$ cat src/rtl/quad_to_updown.sv
// Quadrature decoder driving active-low up/down count pulse trains,
// with a saturating signed queue of pending steps between decode and emit.
module quad_to_updown #(
  parameter int MODE     = 4,
  parameter int PULSE_W  = 2,
  parameter int PEND_MAX = 7
) (
  input  logic clk,
  input  logic nclr,
  input  logic a,
  input  logic b,
  input  logic err_clr,
  output logic up,
  output logic down,
  output logic dir,
  output logic err,
  output logic ovf
);

  localparam int PB = $clog2(PEND_MAX + 1) + 1;
  localparam int CW = (PULSE_W > 1) ? $clog2(PULSE_W) : 1;
  localparam logic [CW-1:0] CLAST = CW'(PULSE_W - 1);

  typedef enum logic [1:0] {
    IDLE,
    LOW,
    GAP
  } st_t;

  st_t st_q, st_d;

  logic [1:0] s1_q, s2_q, prev_q, prime_q;
  logic [CW-1:0] cnt_q, cnt_d;
  logic signed [PB-1:0] pend_q, pend_d;

  logic up_q, up_d;
  logic down_q, down_d;
  logic dir_q, dir_d;
  logic err_q, err_d;
  logic ovf_q, ovf_d;

  logic primed, fwd, rev, ill;
  logic qual_up, qual_dn, ev_up, ev_dn;
  logic pos, neg, deq, drop;
  int base, net;

  // Forward successor of ab is {b, ~a}: 00->01->11->10->00
  always_comb begin
    primed  = prime_q == 2'd3;
    fwd     = s2_q == {prev_q[0], ~prev_q[1]};
    rev     = prev_q == {s2_q[0], ~s2_q[1]};
    ill     = s2_q == ~prev_q;
    qual_up = 1'b1;
    qual_dn = 1'b1;
    if (MODE == 2) begin
      qual_up = s2_q[1] ^ prev_q[1];
      qual_dn = s2_q[1] ^ prev_q[1];
    end else if (MODE == 1) begin
      qual_up = (prev_q == 2'b01) && (s2_q == 2'b11);
      qual_dn = (prev_q == 2'b11) && (s2_q == 2'b01);
    end
    ev_up = primed & fwd & qual_up;
    ev_dn = primed & rev & qual_dn;
  end

  always_comb begin
    pos  = !pend_q[PB-1] && (pend_q != '0);
    neg  = pend_q[PB-1];
    deq  = (st_q == IDLE) && (pos || neg);
    base = int'(pend_q);
    if (deq) begin
      base = pos ? base - 1 : base + 1;
    end
    net    = base + int'(ev_up) - int'(ev_dn);
    drop   = (net > PEND_MAX) || (net < -PEND_MAX);
    pend_d = drop ? PB'(base) : PB'(net);
    err_d  = (err_q & ~err_clr) | (primed & ill);
    ovf_d  = (ovf_q & ~err_clr) | drop;
  end

  always_comb begin
    st_d   = st_q;
    cnt_d  = cnt_q;
    up_d   = up_q;
    down_d = down_q;
    dir_d  = dir_q;
    unique case (st_q)
      IDLE: begin
        cnt_d = '0;
        if (pos) begin
          up_d  = 1'b0;
          dir_d = 1'b1;
          st_d  = LOW;
        end else if (neg) begin
          down_d = 1'b0;
          dir_d  = 1'b0;
          st_d   = LOW;
        end
      end
      LOW: begin
        if (cnt_q == CLAST) begin
          up_d   = 1'b1;
          down_d = 1'b1;
          cnt_d  = '0;
          st_d   = GAP;
        end else begin
          cnt_d = cnt_q + CW'(1);
        end
      end
      GAP: begin
        if (cnt_q == CLAST) begin
          cnt_d = '0;
          st_d  = IDLE;
        end else begin
          cnt_d = cnt_q + CW'(1);
        end
      end
      default: begin
        up_d   = 1'b1;
        down_d = 1'b1;
        cnt_d  = '0;
        st_d   = IDLE;
      end
    endcase
  end

  always_ff @(posedge clk or negedge nclr) begin
    if (!nclr) begin
      s1_q    <= '0;
      s2_q    <= '0;
      prev_q  <= '0;
      prime_q <= '0;
      pend_q  <= '0;
      st_q    <= IDLE;
      cnt_q   <= '0;
      up_q    <= 1'b1;
      down_q  <= 1'b1;
      dir_q   <= 1'b1;
      err_q   <= 1'b0;
      ovf_q   <= 1'b0;
    end else begin
      s1_q <= {a, b};
      s2_q <= s1_q;
      if (!primed) prime_q <= prime_q + 2'd1;
      if (prime_q[1]) prev_q <= s2_q;
      pend_q <= pend_d;
      st_q   <= st_d;
      cnt_q  <= cnt_d;
      up_q   <= up_d;
      down_q <= down_d;
      dir_q  <= dir_d;
      err_q  <= err_d;
      ovf_q  <= ovf_d;
    end
  end

  assign up   = up_q;
  assign down = down_q;
  assign dir  = dir_q;
  assign err  = err_q;
  assign ovf  = ovf_q;

endmodule

$ cat config.mk
export PLATFORM = asap7
export DESIGN_NAME = quad_to_updown
export DESIGN_NICKNAME = d
export VERILOG_FILES = /design/src/rtl/quad_to_updown.sv
export SDC_FILE = /design/constraint.sdc
export NUM_CORES = 1
export LEC_CHECK = 0
export BUFFER_PORTS_ARGS = -buffer_cell BUFx4_ASAP7_75t_R
export CAP_MARGIN = 15
export CORE_AREA = 1 1 7 6.6
export CORNER = BC
export DETAILED_ROUTE_END_ITERATION = 12
export DIE_AREA = 0 0 8 7.6
export PLACE_DENSITY_LB_ADDON = 0.3
export SYNTH_ARGS = -nofsm -noshare
export SYNTH_HDL_FRONTEND = slang
export SYNTH_SLANG_ARGS = --single-unit
export TNS_END_PERCENT = 1
$ cat constraint.sdc
# times in ps, capacitances in fF
create_clock -name clk -period 890 [get_ports clk]
set_clock_uncertainty 15 [all_clocks]
set_input_delay 133.5 -clock clk [delete_from_list [all_inputs] [get_ports clk]]
set_output_delay 133.5 -clock clk [all_outputs]
set_load 0.5 [all_outputs]
==> results.py, run 1 <==
metrics = {
    "drt": {
        "antenna_left": 0,
        "remaining_drc_errors": 0,
        "drt-initial-drc-count": 41,
        "drt-pass1-iter-count": 4,
        "wl_per_cell_um": 1.27,
        "num_vias": 1105,
        "vias_per_cell": 5.79,
        "detail_route.wirelength_um": 243,
    },
    "sta": {
        "grt_setup_unrepaired": "false",
        "timing_worst_slew_pin_value_ps": 81.5,
        "timing.final.hold_violations": 0,
        "period_needed_ps": 393,
        "slew_violations": 0,
        "setup_viols_final": 0,
        "fin_setup_tns_ps": 0,
        "max-slew-margin-rel": 0.745,
        "achievable-frequency_ghz": 2.55,
        "finalCritPeriodShare": 0.441,
    },
    "global_route": {
        "grt_use_m2": 0.127,
        "global_route.overflow_total": 0,
        "grt_pass1_vias": 1026,
        "use_m3": 0.106,
        "grt_first_pass_wirelength_um": 433,
        "grt_util_m4": 0.0167,
        "groute.usage.overall": 0.0540,
        "grt_start_max_net_pins": 21,
        "top_usage_layer": "M2",
    },
    "floorplanning": {
        "die_height_um": 7.60,
        "io_pins": 10,
        "die-width_um": 8,
        "row_count": 20,
        "die_area_um2": 60.8,
        "core-area_um2": 32.1,
        "initial_core_util": 0.558,
    },
    "final_layout": {
        "antenna_cells": 0,
        "finish.net_count": 159,
        "final_cell_mix": "23 x INVx1_ASAP7_75t_R, 20 x DFFASRHQNx1_ASAP7_75t_R, 20 x TIEHIx1_ASAP7_75t_R",
        "area.growth.synth_to_final_pct": 14.3,
        "final_common_cell": "INVx1_ASAP7_75t_R",
        "layout.cells.non_filler": 191,
        "post_route_cells_drive_above_1_share": 0.265,
        "nFillCells": 170,
    },
    "worst_setup_path": {
        "critPathRequiredTime_ps": 897,
        "setup_crit_path_kind": "flip-flop to flip-flop",
        "cp-start-kind": "flip-flop",
        "critPathCaptureType": "flip-flop",
        "crit_fanout": 12,
        "worst-endpoint-arrival_ps": 400,
    },
    "synthesis": {
        "syn_avg_cell_area_um2": 0.143,
        "post-synth-top-area-fraction": 0.424,
        "synth.ff_latch_count": 20,
        "synth-seq-area-share": 0.424,
        "synth_top_cell_by_area": "DFFASRHQNx1_ASAP7_75t_R",
        "syn_area_um2": 17.9,
        "gate_count_after_technology_mapping": 125,
        "post_synth_num_cell_types": 37,
        "yosysWarnings": 1,
        "synth_top_cells_by_area": "DFFASRHQNx1_ASAP7_75t_R 42%, INVx1_ASAP7_75t_R 5.6%, XOR2x2_ASAP7_75t_R 4.5%, AND3x1_ASAP7_75t_R 4.4%, OA21x2_ASAP7_75t_R 4.0%",
    },
    "clock_network": {
        "h-tree-depth": 1,
        "tritoncts": "built",
        "numCtsBuffers": 3,
        "cts-root-buf": "BUFx2_ASAP7_75t_R",
        "hold_fix_buffers_at_cts": 0,
        "post_cts_resize_count": 0,
        "cts.repair_timing.setup_buffer_count": 0,
        "insertion_delay_ps": 35,
        "clk_transition_reported_paths_ps": 28,
        "clockBufferDepth": 2,
        "tritoncts_num_sinks": 20,
    },
    "place": {
        "detailed_place_hpwl_um": 188,
        "port_buffers": 9,
        "dp_cells": 187,
        "gp_congestion": 0.481,
    },
    "status": {
        "result_of_the_run": "completed",
    },
    "pwr": {
        "vdd_drop_max_uv": 2620,
        "static-leakage-power_nw": 10.2,
        "power_density_nw_per_um2": 10700,
    },
    "run": {
        "max-cap-violations": 0,
    },
    "worst_hold_path": {
        "worst_hold_path_type": "flip-flop to flip-flop",
    },
}
[critical path: stages, from the launching register on]
cell	delay, ps
DFFASRHQNx1_ASAP7_75t_R	78
NAND3x1_ASAP7_75t_R	28
OA21x2_ASAP7_75t_R	26
OR4x2_ASAP7_75t_R	19
INVx1_ASAP7_75t_R	7
AO21x1_ASAP7_75t_R	19
FAx1_ASAP7_75t_R	17
INVx1_ASAP7_75t_R	13
FAx1_ASAP7_75t_R	64
INVx1_ASAP7_75t_R	21
OA211x2_ASAP7_75t_R	23
OA21x2_ASAP7_75t_R	16
AO21x1_ASAP7_75t_R	17
XNOR2x1_ASAP7_75t_R	16
[area by class of cell]
class / count / area [um2] / share of cell area
clock buffer: 3 / 0.219 / 0.0107
clock inverter: 1 / 0.0729 / 0.00357
inverter: 24 / 1.08 / 0.0528
multi-input combinational: 74 / 8.53 / 0.417
sequential: 20 / 7.58 / 0.371
tap: 40 / 1.17 / 0.0571
tie: 20 / 0.875 / 0.0428
timing repair buffer: 9 / 0.919 / 0.0449
[cell families (layout without fill, tap and decap cells)]
| logic type | after synthesis | count (layout) | share of synthesized area |
|---|---|---|---|
| xor+xnor | 8 | 8 | 0.0725 |
| flops | 20 | 20 | 0.424 |
| compound gates | 29 | 29 | 0.185 |
| buf+inv | 30 | 37 | 0.0970 |
| fa+ha+maj | 2 | 2 | 0.0228 |
| other cells | 1 | 20 | 0.00244 |
| simple gates | 35 | 35 | 0.196 |
[flip-flops by register name (all words and copies together) (netlist names)]
name	count
down	1
pend_q	4
s2_q	2
st_q	2
up	1
prev_q	2
dir	1
err	1
prime_q	2
s1_q	2
ovf	1
cnt_q	1
[where the power goes]
| part | switching (mW) | total, mW | internal, mW |
|---|---|---|---|
| logic | 0.0643 | 0.140 | 0.0754 |
| clock network | 0.0110 | 0.0162 | 0.00523 |
| registers | 0.0163 | 0.0621 | 0.0458 |
| total | 0.0916 | 0.218 | 0.126 |
[stage by stage]
step | worst slack, ps | util | hold WS (ps) | cell area, um2 | total power [mW]
floorplan | 539 | - | 15.8 | 18.7 | 0.193
global placement | 510 | 0.628 | 16.1 | 20.1 | 0.201
detailed placement | 501 | 0.628 | 16.3 | 20.1 | 0.203
CTS | 498 | 0.637 | 16.7 | 20.4 | 0.219
global route | 481 | 0.637 | 17.4 | 20.4 | 0.228
finish | 497 | 0.637 | 16.4 | 20.4 | 0.218
[routing by layer]
metal,routed length (um),up-vias
M3,122,44
M4,18,10
M6,0,0
M5,5,0
M2,97,616
M7,0,-
M1,-,435
[Yosys cell counts]
cell type and count:
AND2x4_ASAP7_75t_R 1, NAND2x1_ASAP7_75t_R 7, OR2x6_ASAP7_75t_R 1, AND3x1_ASAP7_75t_R 9
INVx3_ASAP7_75t_R 1, AO32x1_ASAP7_75t_R 3, NOR2x1_ASAP7_75t_R 4, AOI22x1_ASAP7_75t_R 1
FAx1_ASAP7_75t_R 2, NOR3x1_ASAP7_75t_R 2, OR4x2_ASAP7_75t_R 1, OR3x2_ASAP7_75t_R 1
BUFx3_ASAP7_75t_R 2, BUFx6f_ASAP7_75t_R 2, OAI21x1_ASAP7_75t_R 1, OR3x1_ASAP7_75t_R 2
AND5x1_ASAP7_75t_R 1, AO22x1_ASAP7_75t_R 2, XNOR2x2_ASAP7_75t_R 2, XNOR2x1_ASAP7_75t_R 1
BUFx2_ASAP7_75t_R 1, AO21x1_ASAP7_75t_R 8, AOI21x1_ASAP7_75t_R 2, AO31x2_ASAP7_75t_R 1
AOI211x1_ASAP7_75t_R 1, AND2x2_ASAP7_75t_R 2, XOR2x2_ASAP7_75t_R 5, OA21x2_ASAP7_75t_R 7
OA22x2_ASAP7_75t_R 1, BUFx4f_ASAP7_75t_R 1, AND4x1_ASAP7_75t_R 1, TIEHIx1_ASAP7_75t_R 1
INVx1_ASAP7_75t_R 23, OR2x2_ASAP7_75t_R 2, NAND3x1_ASAP7_75t_R 1, DFFASRHQNx1_ASAP7_75t_R 20
OA211x2_ASAP7_75t_R 2
[path summary, 6_finish.rpt]
kind / from / end / slack, ps / cells after the start
max: st_q[0] / pend_q[0] / 497 / 13
min: s1_q[1] / s2_q[1] / 16 / 1
max reg2reg: st_q[0] / pend_q[0] / 497 / 13
min reg2reg: s1_q[1] / s2_q[1] / 16 / 1
max in group asynchronous: nclr / down / 745 / 1
min in group asynchronous: nclr / prev_q[1] / 85 / 1
No activity file was read; power rests on OpenSTA's default activity.
==> inputs of run 2 (changes only) <==
--- a/config.mk
+++ b/config.mk
@@ -7,10 +7,10 @@
 export LEC_CHECK = 0
 export BUFFER_PORTS_ARGS = -buffer_cell BUFx4_ASAP7_75t_R
 export CAP_MARGIN = 15
-export CORE_AREA = 1 1 7 6.6
+export CORE_AREA = 1 1 7.3 6.9
 export CORNER = BC
 export DETAILED_ROUTE_END_ITERATION = 12
-export DIE_AREA = 0 0 8 7.6
+export DIE_AREA = 0 0 8.3 7.9
 export PLACE_DENSITY_LB_ADDON = 0.3
 export SYNTH_ARGS = -nofsm -noshare
 export SYNTH_HDL_FRONTEND = slang
==> constraint.sdc (replaced) <==
# times in ps, capacitances in fF
create_clock -name clk -period 340 [get_ports clk]
set_clock_uncertainty 15 [all_clocks]
set_input_delay 51 -clock clk [delete_from_list [all_inputs] [get_ports clk]]
set_output_delay 51 -clock clk [all_outputs]
set_load 0.5 [all_outputs]
==> run 2 against run 1 <==
Non-clock buffer count up 22. Maximum frequency up 16%. Cell area up 9.7%. Utilization down 0.59 points. Critical endpoint unchanged. Largest cell class unchanged. Largest power group unchanged.
==> results.py, run 2 (synthesized netlist as in run 1, its figures left out) <==
metrics = {
    "sta": {
        "setup_viols_final": 0,
        "finalCritPeriodShare": 0.992,
        "timing_worst_slew_pin_value_ps": 49.6,
        "timing.final.hold_violations": 0,
        "max-slew-margin-rel": 0.845,
        "grt_setup_unrepaired": "true",
        "period_needed_ps": 337,
        "achievable-frequency_ghz": 2.97,
        "slew_violations": 0,
    },
    "final_layout": {
        "final_common_cell": "INVx1_ASAP7_75t_R",
        "largest_register_ff_count": 4,
        "area.growth.synth_to_final_pct": 25.3,
        "post_route_cells_drive_above_1_share": 0.358,
        "layout.cells.non_filler": 215,
        "footprint_of_the_multi_input_gates_um2": 8.53,
        "sequential_cell_area_um2": 7.58,
        "final_core_utilization": 0.631,
        "finish.net_count": 181,
        "final_cell_mix": "23 x INVx1_ASAP7_75t_R, 21 x BUFx3_ASAP7_75t_R, 20 x DFFASRHQNx1_ASAP7_75t_R, 20 x TIEHIx1_ASAP7_75t_R",
        "regMostFlops": "pend_q",
        "nFillCells": 200,
        "antenna_cells": 0,
    },
    "worst_hold_path": {
        "worst_hold_path_type": "input pin to async pin",
    },
    "global_route": {
        "global_route.overflow_total": 0,
        "groute.usage.overall": 0.0591,
        "grt_start_max_net_pins": 21,
        "grt_pass1_vias": 1160,
        "grt_first_pass_wirelength_um": 492,
    },
    "clock_network": {
        "tritoncts_num_sinks": 20,
        "cts-root-buf": "BUFx2_ASAP7_75t_R",
        "numCtsBuffers": 3,
        "clk_transition_reported_paths_ps": 27,
        "insertion_delay_ps": 35,
        "clockBufferDepth": 2,
        "h-tree-depth": 1,
        "tritoncts": "built",
    },
    "floorplanning": {
        "die_area_um2": 65.6,
        "core-area_um2": 35.5,
        "row_count": 21,
        "die-width_um": 8.30,
        "die_height_um": 7.90,
        "initial_core_util": 0.504,
        "io_pins": 10,
    },
    "status": {
        "result_of_the_run": "completed",
    },
    "drt": {
        "num_vias": 1192,
        "vias_per_cell": 5.54,
        "wl_per_cell_um": 1.31,
        "route.m3.wl_um": 143,
        "detail_route.wirelength_um": 281,
        "drt-initial-drc-count": 30,
        "drt-pass1-iter-count": 3,
        "antenna_left": 0,
        "wl_m2_um": 112,
        "sum_of_m4_wire_segment_lengths_after_detailed_routing_um": 21,
        "remaining_drc_errors": 0,
    },
    "worst_setup_path": {
        "setup_crit_path_kind": "flip-flop to flip-flop",
        "crit_fanout": 5,
        "cp-start-kind": "flip-flop",
        "worst-endpoint-arrival_ps": 347,
        "critPathCaptureType": "flip-flop",
        "critPathRequiredTime_ps": 350,
    },
    "place": {
        "dp_cells": 203,
        "port_buffers": 9,
        "gp_congestion": 0.476,
        "detailed_place_hpwl_um": 219,
    },
    "pwr": {
        "vdd_drop_max_uv": 7110,
        "static-leakage-power_nw": 12.0,
        "power_density_nw_per_um2": 29700,
        "post-layout-total-power_mw": 0.666,
    },
    "run": {
        "max-cap-violations": 0,
    },
}
==> run 2: cell types whose count changed in the layout (fill, tap and decap cells not counted), sizes merged <==
cell	delta
BUF	+22
==> run 2: through the flow <==
step	setup WS [ps]	TNS (ps)	instance area (um2)	hold WS [ps]
5_1_grt	-10.9	-10.9	22.4	0.129
6_report	2.75	0	22.4	0.879
3_3_place_gp	9.03	0	21.4	16.2
4_1_cts	0.201	0	22.2	1.21
2_1_floorplan	-11.3	-11.3	18.7	10.2
3_5_place_dp	0.733	0	21.4	16.5
==> run 2: worst paths after layout <==
path,start,endpoint,slack [ps],cells after the start
min,nclr,pend_q[0],0.9,1
max reg2reg,pend_q[0],pend_q[0],3,13
max in group asynchronous,nclr,up,276,1
min in group clk,b,s1_q[0],2,1
max,pend_q[0],pend_q[0],3,13
min reg2reg,s1_q[0],s2_q[0],17,1
==> run 2: cell type report <==
| class | instances | share of cell area |
|---|---|---|
| multi-input cells | 74 | 0.380 |
| flip-flops and latches | 20 | 0.338 |
| repair buffers | 31 | 0.126 |
| well taps | 42 | 0.0546 |
| inverters | 24 | 0.0488 |
| tie cells | 20 | 0.0390 |
| clock buffers | 3 | 0.00975 |
| clock inverters | 1 | 0.00325 |
==> run 2: per-layer routing <==
layer  track usage  part of all wire
M2           0.132              0.40
M3           0.123              0.51
M4          0.0185             0.075
M5          0.0146             0.011
M6               0                 0
M7               0                 0
==> run 2: timing repair <==
item / in CTS / in global routing
hold buffers: 0 / 1
resized for setup: 0 / 1
setup buffers: 6 / 1
gates cloned: 0 / 0
pin swaps: 2 / 7
setup endpoints to repair: 1 / 1
endpoints found under the hold margin: 0 / 1
==> run 2: worst max-delay path, stage by stage (launching register included) <==
cell	delay [ps]
DFFASRHQNx1_ASAP7_75t_R	60
BUFx3_ASAP7_75t_R	23
INVx1_ASAP7_75t_R	6
AND4x1_ASAP7_75t_R	24
NOR3x1_ASAP7_75t_R	12
AO21x1_ASAP7_75t_R	21
FAx1_ASAP7_75t_R	17
INVx1_ASAP7_75t_R	14
FAx1_ASAP7_75t_R	43
INVx1_ASAP7_75t_R	20
OA211x2_ASAP7_75t_R	22
OA21x2_ASAP7_75t_R	15
AO21x1_ASAP7_75t_R	16
XNOR2x1_ASAP7_75t_R	16
==> run 2: power breakdown <==
group | internal (mW) | leakage, nW | switching, mW | total [mW]
registers | 0.120 | 2.38 | 0.0265 | 0.146
clock network | 0.0137 | 0.179 | 0.0294 | 0.0431
logic | 0.269 | 9.47 | 0.207 | 0.476
total | 0.403 | 12.0 | 0.263 | 0.666
==> inputs of run 3 (changes only) <==
--- a/config.mk
+++ b/config.mk
@@ -12,6 +12,7 @@
 export DETAILED_ROUTE_END_ITERATION = 12
 export DIE_AREA = 0 0 8.3 7.9
 export PLACE_DENSITY_LB_ADDON = 0.3
+export SETUP_SLACK_MARGIN = 40.0
 export SYNTH_ARGS = -nofsm -noshare
 export SYNTH_HDL_FRONTEND = slang
 export SYNTH_SLANG_ARGS = --single-unit
==> run 3 against run 2 <==
Cell area increased by 0.39%. Utilization increased by 0.25 points. Routed wire length increased by 1.4%. Highest routed layer unchanged. Critical path type unchanged.
==> results.py, run 3 (synthesized netlist as in run 1, its figures left out) <==
metrics = {
    "status": {
        "result_of_the_run": "completed",
    },
    "sta": {
        "layout_setup_ws_ps": 4.59,
        "grt_setup_unrepaired": "true",
        "slew_violations": 0,
        "setup_viols_final": 0,
        "timing.final.hold_violations": 0,
        "achievable-frequency_ghz": 2.98,
        "period_needed_ps": 335,
        "timing_worst_slew_pin_value_ps": 46.9,
        "finalCritPeriodShare": 0.986,
        "hold-worst-slack_ps": 1.15,
        "max-slew-margin-rel": 0.853,
    },
    "clock_network": {
        "clk_transition_reported_paths_ps": 27,
        "tritoncts_num_sinks": 20,
        "clockBufferDepth": 2,
        "cts-root-buf": "BUFx2_ASAP7_75t_R",
        "h-tree-depth": 1,
        "tritoncts": "built",
        "insertion_delay_ps": 35,
        "numCtsBuffers": 3,
    },
    "worst_setup_path": {
        "worst-endpoint-arrival_ps": 345,
        "timing.rr.end": "pend_q[0]",
        "timing.reg2reg.setup_slack_ps": 5,
        "critical_path.cell_chain": "BUFx3 -> INVx1 -> AND4x1 -> NOR3x1 -> AO21x1 -> FAx1 -> INVx1 -> FAx1 -> INVx1 -> OA211x2 -> OA21x2 -> AO21x1 -> XNOR2x1",
        "worstPathBufferInverterCount": 4,
        "r2r_cells": 13,
        "critPathRequiredTime_ps": 350,
        "crit_fanout": 5,
        "crit_path_frequent_cell": "INVx1_ASAP7_75t_R",
        "cp-start-kind": "flip-flop",
        "critPathCaptureType": "flip-flop",
        "critical-path-slowest-cell": "DFFASRHQNx1_ASAP7_75t_R",
        "critical-path-top-delay-family": "compound AO/OA/AOI/OAI gates",
        "setup_crit_path_kind": "flip-flop to flip-flop",
        "critical_path.max_stage_delay_ps": 60,
        "worst_r2r_startpoint": "pend_q[0]",
        "critical_path_depth": 13,
    },
    "final_layout": {
        "post-route-cell-area_um2": 22.5,
        "regMostFlops": "pend_q",
        "post_route_cells_drive_above_1_share": 0.362,
        "antenna_cells": 0,
        "nFillCells": 202,
        "finish.net_count": 182,
        "final_cell_mix": "23 x INVx1_ASAP7_75t_R, 22 x BUFx3_ASAP7_75t_R, 20 x DFFASRHQNx1_ASAP7_75t_R, 20 x TIEHIx1_ASAP7_75t_R",
        "final_common_cell": "INVx1_ASAP7_75t_R",
        "area.growth.synth_to_final_pct": 25.8,
        "layout.cells.non_filler": 216,
        "largest_register_ff_count": 4,
    },
    "global_route": {
        "grt_pass1_vias": 1182,
        "global_route.overflow_total": 0,
        "grt_start_max_net_pins": 21,
        "grt_first_pass_wirelength_um": 502,
        "groute.usage.overall": 0.0601,
    },
    "place": {
        "detailed_place_hpwl_um": 219,
        "placedInstanceArea_um2": 21.4,
        "dp_cells": 203,
        "port_buffers": 9,
        "gp_congestion": 0.476,
        "post-place-ws_ps": 0.733,
    },
    "drt": {
        "wl_per_cell_um": 1.32,
        "vias_per_cell": 5.66,
        "antenna_left": 0,
        "detail_route.wirelength_um": 285,
        "remaining_drc_errors": 0,
        "num_vias": 1222,
        "drt-pass1-iter-count": 2,
        "drt-initial-drc-count": 17,
    },
    "run": {
        "max-cap-violations": 0,
    },
    "floorplanning": {
        "io_pins": 10,
        "die_height_um": 7.90,
        "core-area_um2": 35.5,
        "row_count": 21,
        "initial_core_util": 0.504,
        "die_area_um2": 65.6,
        "die-width_um": 8.30,
    },
    "pwr": {
        "power_density_nw_per_um2": 29900,
        "vdd_drop_max_uv": 7150,
        "static-leakage-power_nw": 12.1,
    },
    "worst_hold_path": {
        "worst_hold_path_type": "input pin to async pin",
    },
}
## run 3: cell count changes in the layout (fill, tap and decap cells not counted)
cell and delta:
BUFx3_ASAP7_75t_R +1
## run 3: repair_timing
item                       CTS  global route
gates resized for setup      1             0
setup buffers                8             0
hold buffers                 0             1
hold endpoints to repair     0             1
pin swaps                    6             2
setup endpoints to repair    4             4
## run 3: worst max path at each step
stage	startpoint	endpoint	slack [ps]
6_report	pend_q[0]	pend_q[0]	5
5_1_grt	pend_q[0]	pend_q[0]	-8
4_1_cts	pend_q[0]	pend_q[0]	5
3_5_place_dp	pend_q[0]	pend_q[0]	0.7
3_3_place_gp	pend_q[3]	pend_q[0]	9
2_1_floorplan	st_q[0]	pend_q[0]	-11
## run 3: cell type report
cell class | count | area (um2) | area share
Clock buffer | 3 | 0.219 | 0.00972
Clock inverter | 1 | 0.0729 | 0.00324
Inverter | 24 | 1.09 | 0.0486
Multi-Input combinational cell | 74 | 8.53 | 0.379
Sequential cell | 20 | 7.58 | 0.337
Tap cell | 42 | 1.22 | 0.0544
Tie cell | 20 | 0.875 | 0.0389
Timing Repair Buffer | 32 | 2.92 | 0.130
## run 3: power by group
part / internal [mW] / leakage (nW) / switching [mW]
logic: 0.274 / 9.53 / 0.210
clock network: 0.0137 / 0.179 / 0.0294
registers: 0.120 / 2.38 / 0.0260
## run 3: per-layer routing
metal  global-route usage  wire (um)  vias to the layer above
M2                  0.133        106                      672
M1                      -          -                      482
M6                      0          0                        0
M7                      0          0                        -
M3                  0.127        144                       62
M4                 0.0185         30                        6
M5                 0.0146          4                        0
## run 3: per-stage QoR
stage	utilization	power (mW)	TNS (ps)
finish	0.634	0.673	0
global placement	0.603	0.587	0
CTS	0.632	0.673	0
floorplan	-	0.505	-11.3
global route	0.634	0.699	-8.24
detailed placement	0.603	0.591	0
